`src/rtl/boot_pkg.sv`:
```
// Shared constants for the boot image sender: FSM state encoding and 8N1 frame layout.
// The verify path is compiled in with the BOOT_VERIFY_EN macro.
package boot_pkg;

    localparam int unsigned DefaultClkPerBit = 868;

    localparam int unsigned DataBits = 8;
    localparam logic        StartBit = 1'b0;
    localparam logic        StopBit  = 1'b1;
    localparam bit          HiFirst  = 1'b1;

    typedef logic [3:0] state_t;

    localparam state_t StIdle     = 4'd0;
    localparam state_t StPrefetch = 4'd1;
    localparam state_t StSendHi   = 4'd2;
    localparam state_t StSendLo   = 4'd3;
    localparam state_t StScan     = 4'd4;
    localparam state_t StRxHi     = 4'd5;
    localparam state_t StRxLo     = 4'd6;
    localparam state_t StCmp      = 4'd7;
    localparam state_t StFinish   = 4'd8;

endpackage

```
`src/rtl/boot_image_sender_if.sv`:
```
// Image ROM bus between the sender (master) and a synchronous 1-cycle-latency ROM (slave).
interface boot_image_sender_if #(
    parameter int unsigned ADR_W = 6
);
    logic [ADR_W-1:0] img_adr;
    logic [15:0]      img_data;

    modport master (output img_adr, input img_data);
    modport slave  (input img_adr, output img_data);
endinterface

```
`src/rtl/uart_byte_tx.sv`:
```
// 8N1 UART byte transmitter; ready rises in the last stop-bit cycle so bytes go back-to-back.
module uart_byte_tx
    import boot_pkg::*;
#(
    parameter int unsigned CLK_PER_BIT = DefaultClkPerBit
) (
    input  logic       clk_i,
    input  logic       rst_ni,
    input  logic       ce_i,
    input  logic       valid_i,
    input  logic [7:0] byte_i,
    output logic       ready_o,
    output logic       tx_o
);
    localparam int unsigned     CntW    = $clog2(CLK_PER_BIT);
    localparam logic [CntW-1:0] CntLast = CntW'(CLK_PER_BIT - 1);
    localparam logic [3:0]      StopIdx = 4'(DataBits + 1);

    logic            active_q, active_d;
    logic [3:0]      bit_q, bit_d;
    logic [CntW-1:0] cnt_q, cnt_d;
    logic [7:0]      shift_q, shift_d;
    logic            tx_q, tx_d;
    logic            bit_end;

    assign bit_end = cnt_q == CntLast;
    assign ready_o = !active_q || (bit_q == StopIdx && bit_end);
    assign tx_o    = tx_q;

    // bit_q: 0 = start, 1..8 = data LSB first, 9 = stop
    always_comb begin
        active_d = active_q;
        bit_d    = bit_q;
        cnt_d    = cnt_q;
        shift_d  = shift_q;
        tx_d     = tx_q;
        if (valid_i && ready_o) begin
            active_d = 1'b1;
            bit_d    = '0;
            cnt_d    = '0;
            shift_d  = byte_i;
            tx_d     = StartBit;
        end else if (active_q) begin
            if (bit_end) begin
                cnt_d = '0;
                if (bit_q == StopIdx) begin
                    active_d = 1'b0;
                end else begin
                    bit_d   = bit_q + 4'd1;
                    tx_d    = (bit_q == 4'(DataBits)) ? StopBit : shift_q[0];
                    shift_d = shift_q >> 1;
                end
            end else begin
                cnt_d = cnt_q + 1'b1;
            end
        end
    end

    always_ff @(posedge clk_i or negedge rst_ni) begin
        if (!rst_ni) begin
            active_q <= 1'b0;
            bit_q    <= '0;
            cnt_q    <= '0;
            shift_q  <= '0;
            tx_q     <= StopBit;
        end else if (ce_i) begin
            active_q <= active_d;
            bit_q    <= bit_d;
            cnt_q    <= cnt_d;
            shift_q  <= shift_d;
            tx_q     <= tx_d;
        end
    end
endmodule

```
`src/rtl/boot_image_sender.sv`:
```
// Streams an N_WORDS x 16-bit image over UART; with BOOT_VERIFY_EN it also requests a memory
// scan and compares the returned dump against the image.
module boot_image_sender
    import boot_pkg::*;
#(
    parameter int unsigned CLK_PER_BIT = DefaultClkPerBit,
    parameter int unsigned N_WORDS     = 64,
    parameter int unsigned ADR_W       = 6
) (
    input  logic                clk_i,
    input  logic                rst_ni,
    input  logic                ce_i,
    input  logic                start_i,
    boot_image_sender_if.master img_bus,
    output logic                tx_o,
`ifdef BOOT_VERIFY_EN
    input  logic                rx_i,
    output logic                scan_req_o,
`endif
    output logic                busy_o,
    output logic                done_o,
    output logic                err_o,
    output logic [ADR_W:0]      err_count_o
);
    state_t           state_q, state_d;
    logic [ADR_W-1:0] word_q, word_d;
    logic [ADR_W-1:0] adr_q, adr_d;
    logic [7:0]       second_q, second_d;
    logic             busy_q, busy_d;
    logic             done_q, done_d;
    logic             last_word;
    logic [7:0]       first_byte, second_byte;
    logic             tx_valid, tx_ready;
    logic [7:0]       tx_byte;

    assign last_word   = word_q == ADR_W'(N_WORDS - 1);
    assign first_byte  = HiFirst ? img_bus.img_data[15:8] : img_bus.img_data[7:0];
    assign second_byte = HiFirst ? img_bus.img_data[7:0] : img_bus.img_data[15:8];

    assign img_bus.img_adr = adr_q;
    assign busy_o          = busy_q;
    assign done_o          = done_q;

    uart_byte_tx #(
        .CLK_PER_BIT(CLK_PER_BIT)
    ) u_tx (
        .clk_i  (clk_i),
        .rst_ni (rst_ni),
        .ce_i   (ce_i),
        .valid_i(tx_valid),
        .byte_i (tx_byte),
        .ready_o(tx_ready),
        .tx_o   (tx_o)
    );

    // Address is held at 0 in IDLE, so word 0 is already on img_data during PREFETCH.
    always_comb begin
        tx_valid = 1'b0;
        tx_byte  = second_q;
        case (state_q)
            StPrefetch: begin
                tx_valid = 1'b1;
                tx_byte  = first_byte;
            end
            StSendHi: tx_valid = tx_ready;
            StSendLo: begin
                if (!last_word) begin
                    tx_valid = tx_ready;
                    tx_byte  = first_byte;
                end
            end
            default: ;
        endcase
    end

`ifdef BOOT_VERIFY_EN
    localparam int unsigned     CntW      = $clog2(CLK_PER_BIT);
    localparam logic [CntW-1:0] RxLast    = CntW'(CLK_PER_BIT - 1);
    localparam logic [CntW-1:0] RxSample  = CntW'(CLK_PER_BIT / 2);
    localparam logic [3:0]      RxStopIdx = 4'(DataBits + 1);
    localparam logic [ADR_W:0]  ErrMax    = (ADR_W + 1)'(N_WORDS);

    logic            rx_meta_q, rx_sync_q, rx_prev_q;
    logic            rx_active_q, rx_active_d;
    logic [3:0]      rx_bit_q, rx_bit_d;
    logic [CntW-1:0] rx_cnt_q, rx_cnt_d;
    logic [7:0]      rx_shift_q, rx_shift_d;
    logic            rx_en, rx_done;
    logic [7:0]      rx_first_q, rx_first_d, rx_second_q, rx_second_d;
    logic            frame_err_q, frame_err_d;
    logic            cmp_wait_q, cmp_wait_d;
    logic            err_q, err_d;
    logic [ADR_W:0]  err_cnt_q, err_cnt_d;
    logic [15:0]     rx_word;

    assign rx_en       = state_q == StScan || state_q == StRxHi || state_q == StRxLo ||
                         state_q == StCmp;
    assign rx_word     = HiFirst ? {rx_first_q, rx_second_q} : {rx_second_q, rx_first_q};
    assign scan_req_o  = state_q == StScan;
    assign err_o       = err_q;
    assign err_count_o = err_cnt_q;

    // rx_cnt_q counts cycles since the synchronized falling edge; sample mid-bit.
    always_comb begin
        rx_active_d = rx_active_q;
        rx_bit_d    = rx_bit_q;
        rx_cnt_d    = rx_cnt_q;
        rx_shift_d  = rx_shift_q;
        rx_done     = 1'b0;
        if (!rx_en) begin
            rx_active_d = 1'b0;
        end else if (!rx_active_q) begin
            if (rx_prev_q && !rx_sync_q) begin
                rx_active_d = 1'b1;
                rx_bit_d    = '0;
                rx_cnt_d    = CntW'(1);
            end
        end else begin
            if (rx_cnt_q == RxLast) begin
                rx_cnt_d = '0;
                rx_bit_d = rx_bit_q + 4'd1;
            end else begin
                rx_cnt_d = rx_cnt_q + 1'b1;
            end
            if (rx_cnt_q == RxSample) begin
                if (rx_bit_q == RxStopIdx) begin
                    rx_done     = 1'b1;
                    rx_active_d = 1'b0;
                end else if (rx_bit_q != 4'd0) begin
                    rx_shift_d = {rx_sync_q, rx_shift_q[7:1]};
                end
            end
        end
    end

    always_ff @(posedge clk_i or negedge rst_ni) begin
        if (!rst_ni) begin
            rx_meta_q   <= 1'b1;
            rx_sync_q   <= 1'b1;
            rx_prev_q   <= 1'b1;
            rx_active_q <= 1'b0;
            rx_bit_q    <= '0;
            rx_cnt_q    <= '0;
            rx_shift_q  <= '0;
            rx_first_q  <= '0;
            rx_second_q <= '0;
            frame_err_q <= 1'b0;
            cmp_wait_q  <= 1'b0;
            err_q       <= 1'b0;
            err_cnt_q   <= '0;
        end else if (ce_i) begin
            rx_meta_q   <= rx_i;
            rx_sync_q   <= rx_meta_q;
            rx_prev_q   <= rx_sync_q;
            rx_active_q <= rx_active_d;
            rx_bit_q    <= rx_bit_d;
            rx_cnt_q    <= rx_cnt_d;
            rx_shift_q  <= rx_shift_d;
            rx_first_q  <= rx_first_d;
            rx_second_q <= rx_second_d;
            frame_err_q <= frame_err_d;
            cmp_wait_q  <= cmp_wait_d;
            err_q       <= err_d;
            err_cnt_q   <= err_cnt_d;
        end
    end
`else
    assign err_o       = 1'b0;
    assign err_count_o = '0;
`endif

    always_comb begin
        state_d  = state_q;
        word_d   = word_q;
        adr_d    = adr_q;
        second_d = second_q;
        busy_d   = busy_q;
        done_d   = 1'b0;
`ifdef BOOT_VERIFY_EN
        rx_first_d  = rx_first_q;
        rx_second_d = rx_second_q;
        frame_err_d = frame_err_q;
        cmp_wait_d  = cmp_wait_q;
        err_d       = err_q;
        err_cnt_d   = err_cnt_q;
`endif
        case (state_q)
            StIdle: begin
                adr_d = '0;
                if (start_i) begin
                    state_d = StPrefetch;
                    busy_d  = 1'b1;
                    word_d  = '0;
`ifdef BOOT_VERIFY_EN
                    err_d     = 1'b0;
                    err_cnt_d = '0;
`endif
                end
            end
            StPrefetch: begin
                second_d = second_byte;
                state_d  = StSendHi;
            end
            StSendHi: begin
                if (tx_ready) begin
                    state_d = StSendLo;
                    if (!last_word) adr_d = word_q + 1'b1;
                end
            end
            StSendLo: begin
                if (tx_ready) begin
                    if (last_word) begin
`ifdef BOOT_VERIFY_EN
                        state_d = StScan;
                        word_d  = '0;
`else
                        state_d = StFinish;
`endif
                    end else begin
                        second_d = second_byte;
                        word_d   = word_q + 1'b1;
                        state_d  = StSendHi;
                    end
                end
            end
`ifdef BOOT_VERIFY_EN
            StScan: state_d = StRxHi;
            StRxHi: begin
                if (rx_done) begin
                    rx_first_d  = rx_shift_q;
                    frame_err_d = rx_sync_q != StopBit;
                    state_d     = StRxLo;
                end
            end
            StRxLo: begin
                if (rx_done) begin
                    rx_second_d = rx_shift_q;
                    frame_err_d = frame_err_q | (rx_sync_q != StopBit);
                    adr_d       = word_q;
                    cmp_wait_d  = 1'b1;
                    state_d     = StCmp;
                end
            end
            // First CMP cycle waits out the ROM read latency of the re-driven address.
            StCmp: begin
                cmp_wait_d = 1'b0;
                if (!cmp_wait_q) begin
                    if (frame_err_q || rx_word != img_bus.img_data) begin
                        err_d = 1'b1;
                        if (err_cnt_q != ErrMax) err_cnt_d = err_cnt_q + 1'b1;
                    end
                    if (last_word) begin
                        state_d = StFinish;
                    end else begin
                        word_d  = word_q + 1'b1;
                        state_d = StRxHi;
                    end
                end
            end
`endif
            StFinish: begin
                done_d  = 1'b1;
                busy_d  = 1'b0;
                adr_d   = '0;
                state_d = StIdle;
            end
            default: state_d = StIdle;
        endcase
    end

    always_ff @(posedge clk_i or negedge rst_ni) begin
        if (!rst_ni) begin
            state_q  <= StIdle;
            word_q   <= '0;
            adr_q    <= '0;
            second_q <= '0;
            busy_q   <= 1'b0;
            done_q   <= 1'b0;
        end else if (ce_i) begin
            state_q  <= state_d;
            word_q   <= word_d;
            adr_q    <= adr_d;
            second_q <= second_d;
            busy_q   <= busy_d;
            done_q   <= done_d;
        end
    end
endmodule

```
`src/flat_wrapper.sv`:
```
// flat-port wrapper written by rule: the top's interface ports become plain ports
module boot_image_sender_flat import boot_pkg::*;
#(
    parameter int unsigned CLK_PER_BIT = DefaultClkPerBit,
    parameter int unsigned N_WORDS     = 64,
    parameter int unsigned ADR_W       = 6
)
  (clk_i, rst_ni, ce_i, start_i, tx_o, busy_o, done_o, err_o, err_count_o, img_bus_img_adr, img_bus_img_data);
  boot_image_sender_if #(.ADR_W(ADR_W)) img_bus_i ();
  input  logic clk_i;
  input  logic rst_ni;
  input  logic ce_i;
  input  logic start_i;
  output logic tx_o;
  output logic busy_o;
  output logic done_o;
  output logic err_o;
  output logic [ADR_W:0] err_count_o;
  output wire logic [$bits(img_bus_i.img_adr)-1:0] img_bus_img_adr;
  input wire logic [$bits(img_bus_i.img_data)-1:0] img_bus_img_data;
  assign img_bus_img_adr = img_bus_i.img_adr;
  assign img_bus_i.img_data = img_bus_img_data;
  boot_image_sender #(.CLK_PER_BIT(CLK_PER_BIT), .N_WORDS(N_WORDS), .ADR_W(ADR_W)) u_core (.clk_i(clk_i), .rst_ni(rst_ni), .ce_i(ce_i), .start_i(start_i), .img_bus(img_bus_i), .tx_o(tx_o), .busy_o(busy_o), .done_o(done_o), .err_o(err_o), .err_count_o(err_count_o));
endmodule
```
`config.mk`:
```
export PLATFORM = ihp-sg13g2
export DESIGN_NAME = boot_image_sender_flat
export DESIGN_NICKNAME = d
export VERILOG_FILES = /design/src/rtl/boot_pkg.sv /design/src/rtl/boot_image_sender_if.sv /design/src/rtl/uart_byte_tx.sv /design/src/rtl/boot_image_sender.sv /design/src/flat_wrapper.sv
export SDC_FILE = /design/constraint.sdc
export NUM_CORES = 1
export LEC_CHECK = 0
export BUFFER_PORTS_ARGS = -buffer_cell sg13g2_buf_2
export CELL_PAD_IN_SITES_DETAIL_PLACEMENT = 1
export CELL_PAD_IN_SITES_GLOBAL_PLACEMENT = 2
export CORE_MARGIN = 30
export CORE_UTILIZATION = 42
export DETAILED_ROUTE_END_ITERATION = 7
export PLACE_DENSITY_LB_ADDON = 0.08
export SETUP_SLACK_MARGIN = 0.15
export SLEW_MARGIN = 20
export SYNTH_ARGS = -nofsm -noshare
export SYNTH_HDL_FRONTEND = slang
export SYNTH_SLANG_ARGS = --single-unit
```
`constraint.sdc`:
```
create_clock -name clk_i -period 2.2 [get_ports clk_i]
set_input_delay 0.11 -clock clk_i [delete_from_list [all_inputs] [get_ports clk_i]]
set_output_delay 0.11 -clock clk_i [all_outputs]
set_load 0.01 [all_outputs]
```
# After elaboration in Yosys (flattened, before gate mapping)
# Index checks and enable logic that the tools add are counted.
[totals]
register_bits = 50
in_bits = 20
output_inout_bits = 17
[op_classes]
add_sub_neg = 3
eq_ne = 14
n_mux = 40
n_reduce_logical = 19
[op_table]
columns = ["operator", "count"]
rows = [
  ["$mux 8", 7],
  ["$mux 4", 8],
  ["$pmux 8 s2", 2],
  ["$mux 10", 3],
  ["$pmux 6 s2", 2],
  ["$mux 6", 3],
  ["$pmux 4 s4", 1],
  ["$reduce_and 4->1", 4],
  ["$eq 4x4->1 const B", 3],
  ["$mux 1", 12],
  ["$reduce_bool 2->1", 6],
  ["$add 10x1->10 const B", 1],
  ["$eq 10x10->1 const B", 1],
  ["$eq 4x2->1 const B", 2],
  ["$ne 2x2->1 const B", 4],
  ["$add 6x1->6 const B", 1],
  ["$eq 6x6->1 const B", 1],
  ["$reduce_and 5->1", 1],
  ["$add 4x1->4 const B", 1],
  ["$eq 4x1->1 const B", 1],
  ["$logic_not 4->1", 1],
  ["$ne 2x1->1 const B", 2],
  ["$pmux 1 s3", 1],
  ["$reduce_and 3->1", 1],
  ["other kinds (6)", 7],
]

# Logic depth before layout (Yosys ltp)
# Gate-level depths: netlist (run 1).
[logic_depth]
depth_word = 8
depth_mapped = 10
mapped_depth_nobuf = 6

# Modules after synthesis
# Synthesis (run 1) repeated with hierarchy kept, for this count alone.
[hier_totals]
hier_cells = 299
hier_area_um2 = 4920.2
[by_module_without_submodules]
columns = ["mod", "instances", "cells_each", "area_each_um2"]
rows = [
  ["boot_image_sender", 1, 144, 2520.1],
  ["uart_byte_tx", 1, 155, 2400.0],
]

# Worst setup path before layout (run 1)
# No wires, ideal clock.
[synth_path]
path_kind = "reg2reg"
from = "reg u_core.word_q[0]"
to = "reg u_core.u_tx.shift_q[7]"
setup_ns = 0.119
arrival_time_ns = 1.186
t_required_ns = 2.081
slack_ns = 0.895
stages_incl_launch_ff = 8
cell_sequence = "dfrbpq_1 -> and4_2 -> and3_2 -> a21o_1 -> buf_2 -> mux2_1 -> and2_1 -> a21o_1"
[synth_between]
elab_chain_len = 6
word_cells_on_any_way = 11
classes_between = "eq/ne (2); mux (5); reduce/logical (4)"
[synth_lines]
columns = ["element", "line_no", "rtl"]
rows = [
  ["start, declared", "boot_image_sender.sv:26", "logic [ADR_W-1:0] word_q, word_d;"],
  ["start signal, assigned", "boot_image_sender.sv:281", "word_q <= word_d;"],
  ["$eq 6x6->1 *", "boot_image_sender.sv:36", "assign last_word = word_q == ADR_W'(N_WORDS - 1);"],
  ["$mux 1", "boot_image_sender.sv:67", "if (!last_word) begin"],
  ["$pmux 1 s3", "boot_image_sender.sv:60", "case (state_q)"],
  ["$logic_and 1x1->1", "uart_byte_tx.sv:37", "if (valid_i && ready_o) begin"],
  ["$ne 2x2->1 (no line) / $reduce_bool 2->1 (equally long branches)", "-", ""],
  ["$reduce_and 4->1 (no line)", "-", ""],
  ["end signal, assigned", "uart_byte_tx.sv:70", "shift_q <= shift_d;"],
  ["end, declared", "uart_byte_tx.sv:22", "logic [7:0] shift_q, shift_d;"],
]
# Every way passes the cells marked *; elsewhere a longest branch is shown, timed or not.
# A chain may end at the register's enable or synchronous reset.

# Final worst setup path (run 1)
[layout_path]
from = "reg u_core.word_q[0]"
to = "reg u_core.u_tx.cnt_q[2]"
[layout_between]
elab_chain_len = 6
word_cells_on_any_way = 7
classes_between = "eq/ne (1); mux (3); reduce/logical (3)"
[layout_lines]
columns = ["element", "line_no", "rtl"]
rows = [
  ["$eq 6x6->1 *", "boot_image_sender.sv:36", ""],
  ["$mux 1 *", "boot_image_sender.sv:67", ""],
  ["$pmux 1 s3 *", "boot_image_sender.sv:60", ""],
  ["$logic_and 1x1->1 *", "uart_byte_tx.sv:37", ""],
  ["$reduce_bool 2->1 (no line)", "-", ""],
  ["$reduce_and 2->1 (no line)", "-", ""],
  ["end signal, assigned", "uart_byte_tx.sv:69", "cnt_q <= cnt_d;"],
  ["end, declared", "uart_byte_tx.sv:21", "logic [CntW-1:0] cnt_q, cnt_d;"],
]
# Marks and branches as above.

==> results of run 1 <==
state kept, by name, indices dropped and copies added, names as in the netlist:
name                    cells
u_core.second_q             8
u_core.u_tx.tx_o            1
u_core.img_bus.img_adr      6
u_core.u_tx.active_q        1
u_core.busy_o               1
u_core.u_tx.bit_q           4
u_core.word_q               6
u_core.state_q              3
u_core.u_tx.shift_q         8
u_core.done_o               1
u_core.u_tx.cnt_q          10
final timing paths:
| path | end | depth (start not counted) |
|---|---|---|
| max in group asynchronous | u_core.u_tx.cnt_q[3] | 3 |
| max | u_core.u_tx.cnt_q[2] | 8 |
| min | u_core.second_q[0] | 2 |
| min reg2reg | u_core.img_bus.img_adr[0] | 2 |
| max reg2reg | u_core.u_tx.cnt_q[2] | 8 |
| min in group asynchronous | u_core.img_bus.img_adr[4] | 1 |
layer usage:
metal	vias to the layer above	track usage (%)	wire, um
Metal5	-	0	0
Metal4	0	0	54
Metal3	10	7.10	4020
Metal2	907	10.6	4680
Metal1	1079	-	-
cell families after synthesis:
family | share of synthesized area [%]
buffers and inverters | 5.98
AOI/OAI and AO/OA | 12.3
and+or+nand+nor | 21.4
other | 0.150
DFF | 49.8
muxes | 7.90
xor gates and xnor gates | 2.41
synthesized netlist by cell type (2+ instances only):
master    instances
and2_1            9
a21oi_2           2
mux2_1           21
nand2b_2          2
buf_4             4
nor3_1            4
nand2b_1          9
nand2_1          33
o21ai_1          24
xnor2_1           8
and4_1            2
inv_1            15
or4_1             2
nand3_1           8
or2_1             3
nor2_1           15
nor4_2            4
a21oi_1          12
a21o_1           10
buf_2             5
a22oi_1           9
buf_1            11
dfrbpq_1         49
nor2b_1           2
nand2_2           2
nand3b_1          3
nand4_1           3
nor2_2            2
cell type report:
cell class	count	area [um2]
multi-input combinational	196	2130
timing repair buffer	45	377
clock buffer	9	131
sequential	49	2400
clock inverter	7	38.1
fill	787	6070
tie	8	58.1
inverter	15	81.6
stage by stage:
step / hold slack, ns / power (W)
3_5_place_dp: 0.277 / 0.00220
6_report: 0.0704 / 0.00254
2_1_floorplan: 0.207 / 0.00207
4_1_cts: 0.0572 / 0.00257
5_1_grt: 0.0416 / 0.00269
3_3_place_gp: 0.276 / 0.00219
worst max-delay path: stages, from the launching register on:
cell and delay [ns]:
dfrbpq_1 0.27, and4_2 0.25, a221oi_1 0.17, o21ai_1 0.28, buf_1 0.25, buf_1 0.18
nor2_1 0.06, xnor2_1 0.09, nor2_1 0.05
power by group:
group	internal (W)	switching, W
clock	0.000161	0.000206
combinational	0.000267	0.000275
sequential	0.00152	0.000112
layout by cell type, fill, tap and decap left out, drive strengths merged, types with 10 or more instances in the layout:
cell and n:
a21oi 14, nand2 35, nor2 17, o21ai 24
buf 54, a21o 10, mux2 21, nand2b 11
inv 22, dfrbpq 49
==> flow_summary.toml, run 1 <==
[final_layout]
finalInstanceArea_mm2 = 0.00521
final_nets = 344
final_cells = 329
diodes = 0
post-route-util_pct = 46.2
areaGrowthSynthToFinish_pct = 8.09
layout-drive-gt1-share_pct = 16.4

[synthesis]
synth_top_cell_area_share_pct = 49.8
ys_seq_elements = 49
seq_area_frac_synth_pct = 49.8
synth_cells = 282
netlist_area_mm2 = 0.00482
synth_cell_types = 37
ys_warn_count = 1
synth-main-ff-cell = "dfrbpq_1"
netlist_top_cells_area = "dfrbpq_1 (50%), mux2_1 (7.9%), nand2_1 (5.0%), o21ai_1 (4.5%), a21o_1 (2.6%)"
synth_top_area_cell = "dfrbpq_1"
syn_area_per_cell_um2 = 17.1

[power_and_ir_drop]
power_leakage_nw = 370
peakVddDrop_mv = 3.44
power_per_cell_area_mw_per_mm2 = 487

[drt]
dr.pass1.iters = 3
wl_mm = 8.75
viasPerCell = 6.07
num_vias = 1996
drt_iter0_drc = 59
postRouteAntennaNets = 0
wl_per_cell_um = 26.6
drc = 0

[critical_path]
r2r_slack_ns = 0.48
rr_startpoint = "u_core.word_q[0]"
worstSetupStartpoint = "u_core.word_q[0]"
crit_arrival_ns = 1.83
start_kind = "flip-flop"
cp_max_fo = 8
endpoint_kind = "flip-flop"
path_class = "flip-flop to flip-flop"
required_ns = 2.31

[global_routing]
grt-ovfl-total = 0
grt_util_all_layers_pct = 4.33
antenna_found_initial = 0
grt_pass1_vias = 2209
grt_pass1_wl_mm = 14.1
grt_start_max_net_pins = 9

[floorplanning]
fp.dieH_um = 167
placementRows = 28
dieArea_mm2 = 0.0279
core-area_mm2 = 0.0113
num_tap_cells = 0
die_x_um = 167
initial_utilization_pct = 42.8
ios = 37

[clock_tree]
cts_max_path_buffers = 2
hold_buffers = 0
cts.sinks = 49
h-tree-depth = 3
insertion_delay_ns = 0.23
cts.clk_slew.worst_paths_ns = 0.05
cts_setup_buffers = 0
cts_buffers = 9
root_buffer = "buf_4"
cts_tree = "done"
cts_resized = 0

[timing]
rsz0062_at_grt = "no"
hold_viol = 0
setup_violations = 0
finalCriticalPeriod_ns = 1.72
drv_fanout = 0
max_freq_mhz = 583
slew-limit-headroom_pct = 85.2
worst_pin_slew_ns = 0.371
tns_ns = 0
finalCritPeriodShare_pct = 78.0
slew_violations = 0
skew_ns = 0.00684
timing.final.ws_setup_ns = 0.485

[place]
hpwlAfterDp_mm = 6.79
io_buffer_count = 28
place.gp.congestion = 0.510
post_dp_cell_area_mm2 = 0.00504
pre_cts_ws_ns = 0.494
dp_cells = 313

[hold_path]
min-delay-start = "img_bus_img_data[0]"
hp-class = "input port to flip-flop"

[outcome]
status = "complete, no violations"

[flow_run]
drv_cap = 0
Note: power is estimated with default switching activity, not from simulation.
==> inputs of run 2 (changes only) <==
- ABC_AREA: default -> 1
- CORE_UTILIZATION: 42 -> 37
- clock period: 2.2 -> 1.75 ns (I/O delays scaled with it)
==> run 2 against run 1 <==
Effect of this change: register-to-register slack lost 0.18 ns; die area grew 12%; highest routed layer unchanged; core utilization shrank 3.8 points; global-route usage grew 0.12 points; clock power grew 28%; wire length grew 13%; sequential cell count is the same; synthesized area grew 4.4%; non-clock buffer count grew 21; final cell count grew 31%.
==> flow_summary.toml, run 2 <==
[power_and_ir_drop]
power_w = 0.00315
peakVddDrop_mv = 4.95
power_per_cell_area_mw_per_mm2 = 563
power_leakage_nw = 446

[outcome]
status = "complete, no violations"

[global_routing]
grt_util_all_layers_pct = 4.45
grt_start_max_net_pins = 9
grt-ovfl-total = 0
antenna_found_initial = 0
grt_pass1_wl_mm = 15.9
grt_pass1_vias = 2582

[critical_path]
start_kind = "flip-flop"
cp_num_buf_inv = 1
crit_arrival_ns = 1.55
path_class = "flip-flop to flip-flop"
required_ns = 1.85
critPathSlowestCell = "nand3b_1"
cp_max_fo = 6
crit_path_max_incr_delay_ns = 0.23
cp_top_family = "simple AND/OR/NAND/NOR gates"
endpoint_kind = "flip-flop"
crit_chain = "nand2_2 -> nand3b_1 -> nor3_1 -> nor2_1 -> nand2b_1 -> nand3b_1 -> buf_2 -> o21ai_1"
cp_common_cell = "nand3b_1"

[floorplanning]
placementRows = 30
core-area_mm2 = 0.0132
die_x_um = 177
num_tap_cells = 0
initial_utilization_pct = 38.2
fp.dieH_um = 177
ios = 37
dieArea_mm2 = 0.0312

[synthesis]
synth_cells = 361
netlist_area_mm2 = 0.00503
synth_top_cell_area_share_pct = 47.7
netlist_top_cells_area = "dfrbpq_1 (48%), nand2_1 (19%), o21ai_1 (4.9%), nand3_1 (4.0%), inv_1 (3.5%)"
synth_cell_types = 27
ys_seq_elements = 49
yosysMostFrequentCell = "nand2_1"
syn_area_per_cell_um2 = 13.9
synth_commonest_cells = "nand2_1 (129), dfrbpq_1 (49), inv_1 (32)"
synth_top_area_cell = "dfrbpq_1"
synth-main-ff-cell = "dfrbpq_1"
seq_area_frac_synth_pct = 47.7
ys_warn_count = 1

[drt]
wl_per_cell_um = 22.9
wl_mm = 9.89
drt_iter0_drc = 84
viasPerCell = 5.48
dr.pass1.iters = 4
postRouteAntennaNets = 0
num_vias = 2366
drc = 0

[final_layout]
top_regs = "u_core.u_tx.cnt_q (10), u_core.second_q (8), u_core.u_tx.shift_q (8)"
multiInputGateArea_mm2 = 0.00222
ff_latch_area_mm2 = 0.00240
diodes = 0
fill_cells = 999
layout-drive-gt1-share_pct = 14.1
largest_register_ff_count = 10
areaGrowthSynthToFinish_pct = 11.0
final_nets = 447
post-route-util_pct = 42.4
layout_commonest_cell = "nand2_1"
top_register = "u_core.u_tx.cnt_q"
final_cell_mix = "nand2_1 (129), dfrbpq_1 (48), inv_1 (39), buf_2 (34), buf_1 (30)"

[timing]
slew_violations = 0
rsz0062_at_grt = "no"
hold_viol = 0
skew_ns = 0.00539
finalCritPeriodShare_pct = 82.7
setup_violations = 0
worst_pin_slew_ns = 0.256
drv_fanout = 0
finalCriticalPeriod_ns = 1.45
slew-limit-headroom_pct = 89.8
finalHoldWorstSlack_ns = 0.0277
tns_ns = 0
max_freq_mhz = 691

[place]
io_buffer_count = 28
place.gp.congestion = 0.506
hpwlAfterDp_mm = 7.82

[clock_tree]
cts_buffers = 9
cts.clk_slew.worst_paths_ns = 0.05
root_buffer = "buf_4"
cts_max_path_buffers = 2
cts_tree = "done"
cts.sinks = 49
h-tree-depth = 3
insertion_delay_ns = 0.23

[hold_path]
hp-class = "input port to flip-flop"

[flow_run]
drv_cap = 0
-- run 2: cell families (layout without fill, tap and decap cells) --
logic type      after synthesis  count (layout)  synth area share, %
compound gates               39              39                 7.21
xor+xnor                     13              13                 3.75
buf+inv                      51             115                 8.04
flops                        49              49                 47.7
other cells                   1               8                0.144
simple gates                208             208                 33.2
-- run 2: final timing paths --
path                                       from                        end  slack (ns)  cells after the start
min in group asynchronous                rst_ni     u_core.u_tx.shift_q[5]        0.11                      1
max reg2reg                u_core.u_tx.cnt_q[1]         u_core.second_q[2]        0.30                      8
min                         img_bus_img_data[1]         u_core.second_q[1]        0.03                      3
min reg2reg                    u_core.u_tx.tx_o           u_core.u_tx.tx_o        0.29                      2
max in group asynchronous                rst_ni  u_core.img_bus.img_adr[3]        1.15                      3
max                        u_core.u_tx.cnt_q[1]         u_core.second_q[2]        0.30                      8
-- run 2: per-stage QoR --
| step | worst slack [ns] | std cells | area [um2] |
|---|---|---|---|
| 2_1_floorplan | 0.535 | 368 | 5080 |
| 3_3_place_gp | 0.205 | 406 | 5320 |
| 3_5_place_dp | 0.189 | 406 | 5320 |
| 4_1_cts | 0.172 | 422 | 5490 |
| 5_1_grt | 0.154 | 432 | 5590 |
| 6_report | 0.303 | 432 | 5590 |
-- run 2: final cells by class --
cell class                      instances  share of cell area, %
Inverter                               33                   3.25
Tie cell                                8                   1.04
Multi-Input combinational cell        260                   39.7
Sequential cell                        49                   43.0
Timing Repair Buffer                   66                   9.97
Clock buffer                            9                   2.34
Clock inverter                          7                  0.682
-- run 2: repair_timing --
item	4_1_cts	5_1_grt
setup buffers	0	9
setup endpoints to repair	0	32
hold endpoints to repair	0	1
hold buffers	0	1
gates resized for setup	0	4
-- run 2: where the power goes --
part / internal, W / switching (W)
sequential: 0.00183 / 0.000115
clock: 0.000202 / 0.000268
combinational: 0.000304 / 0.000429
total: 0.00233 / 0.000812
-- run 2: layer usage --
layer	track usage [%]	up-vias	routed length [um]
Metal4	0	0	106
Metal1	-	1295	-
Metal3	7.46	8	4540
Metal5	0	-	0
Metal2	10.6	1063	5230
-- run 2: tightest hold or removal path, stage by stage --
cell     delay [ns]
buf_2          0.06
inv_1          0.03
o21ai_1        0.05
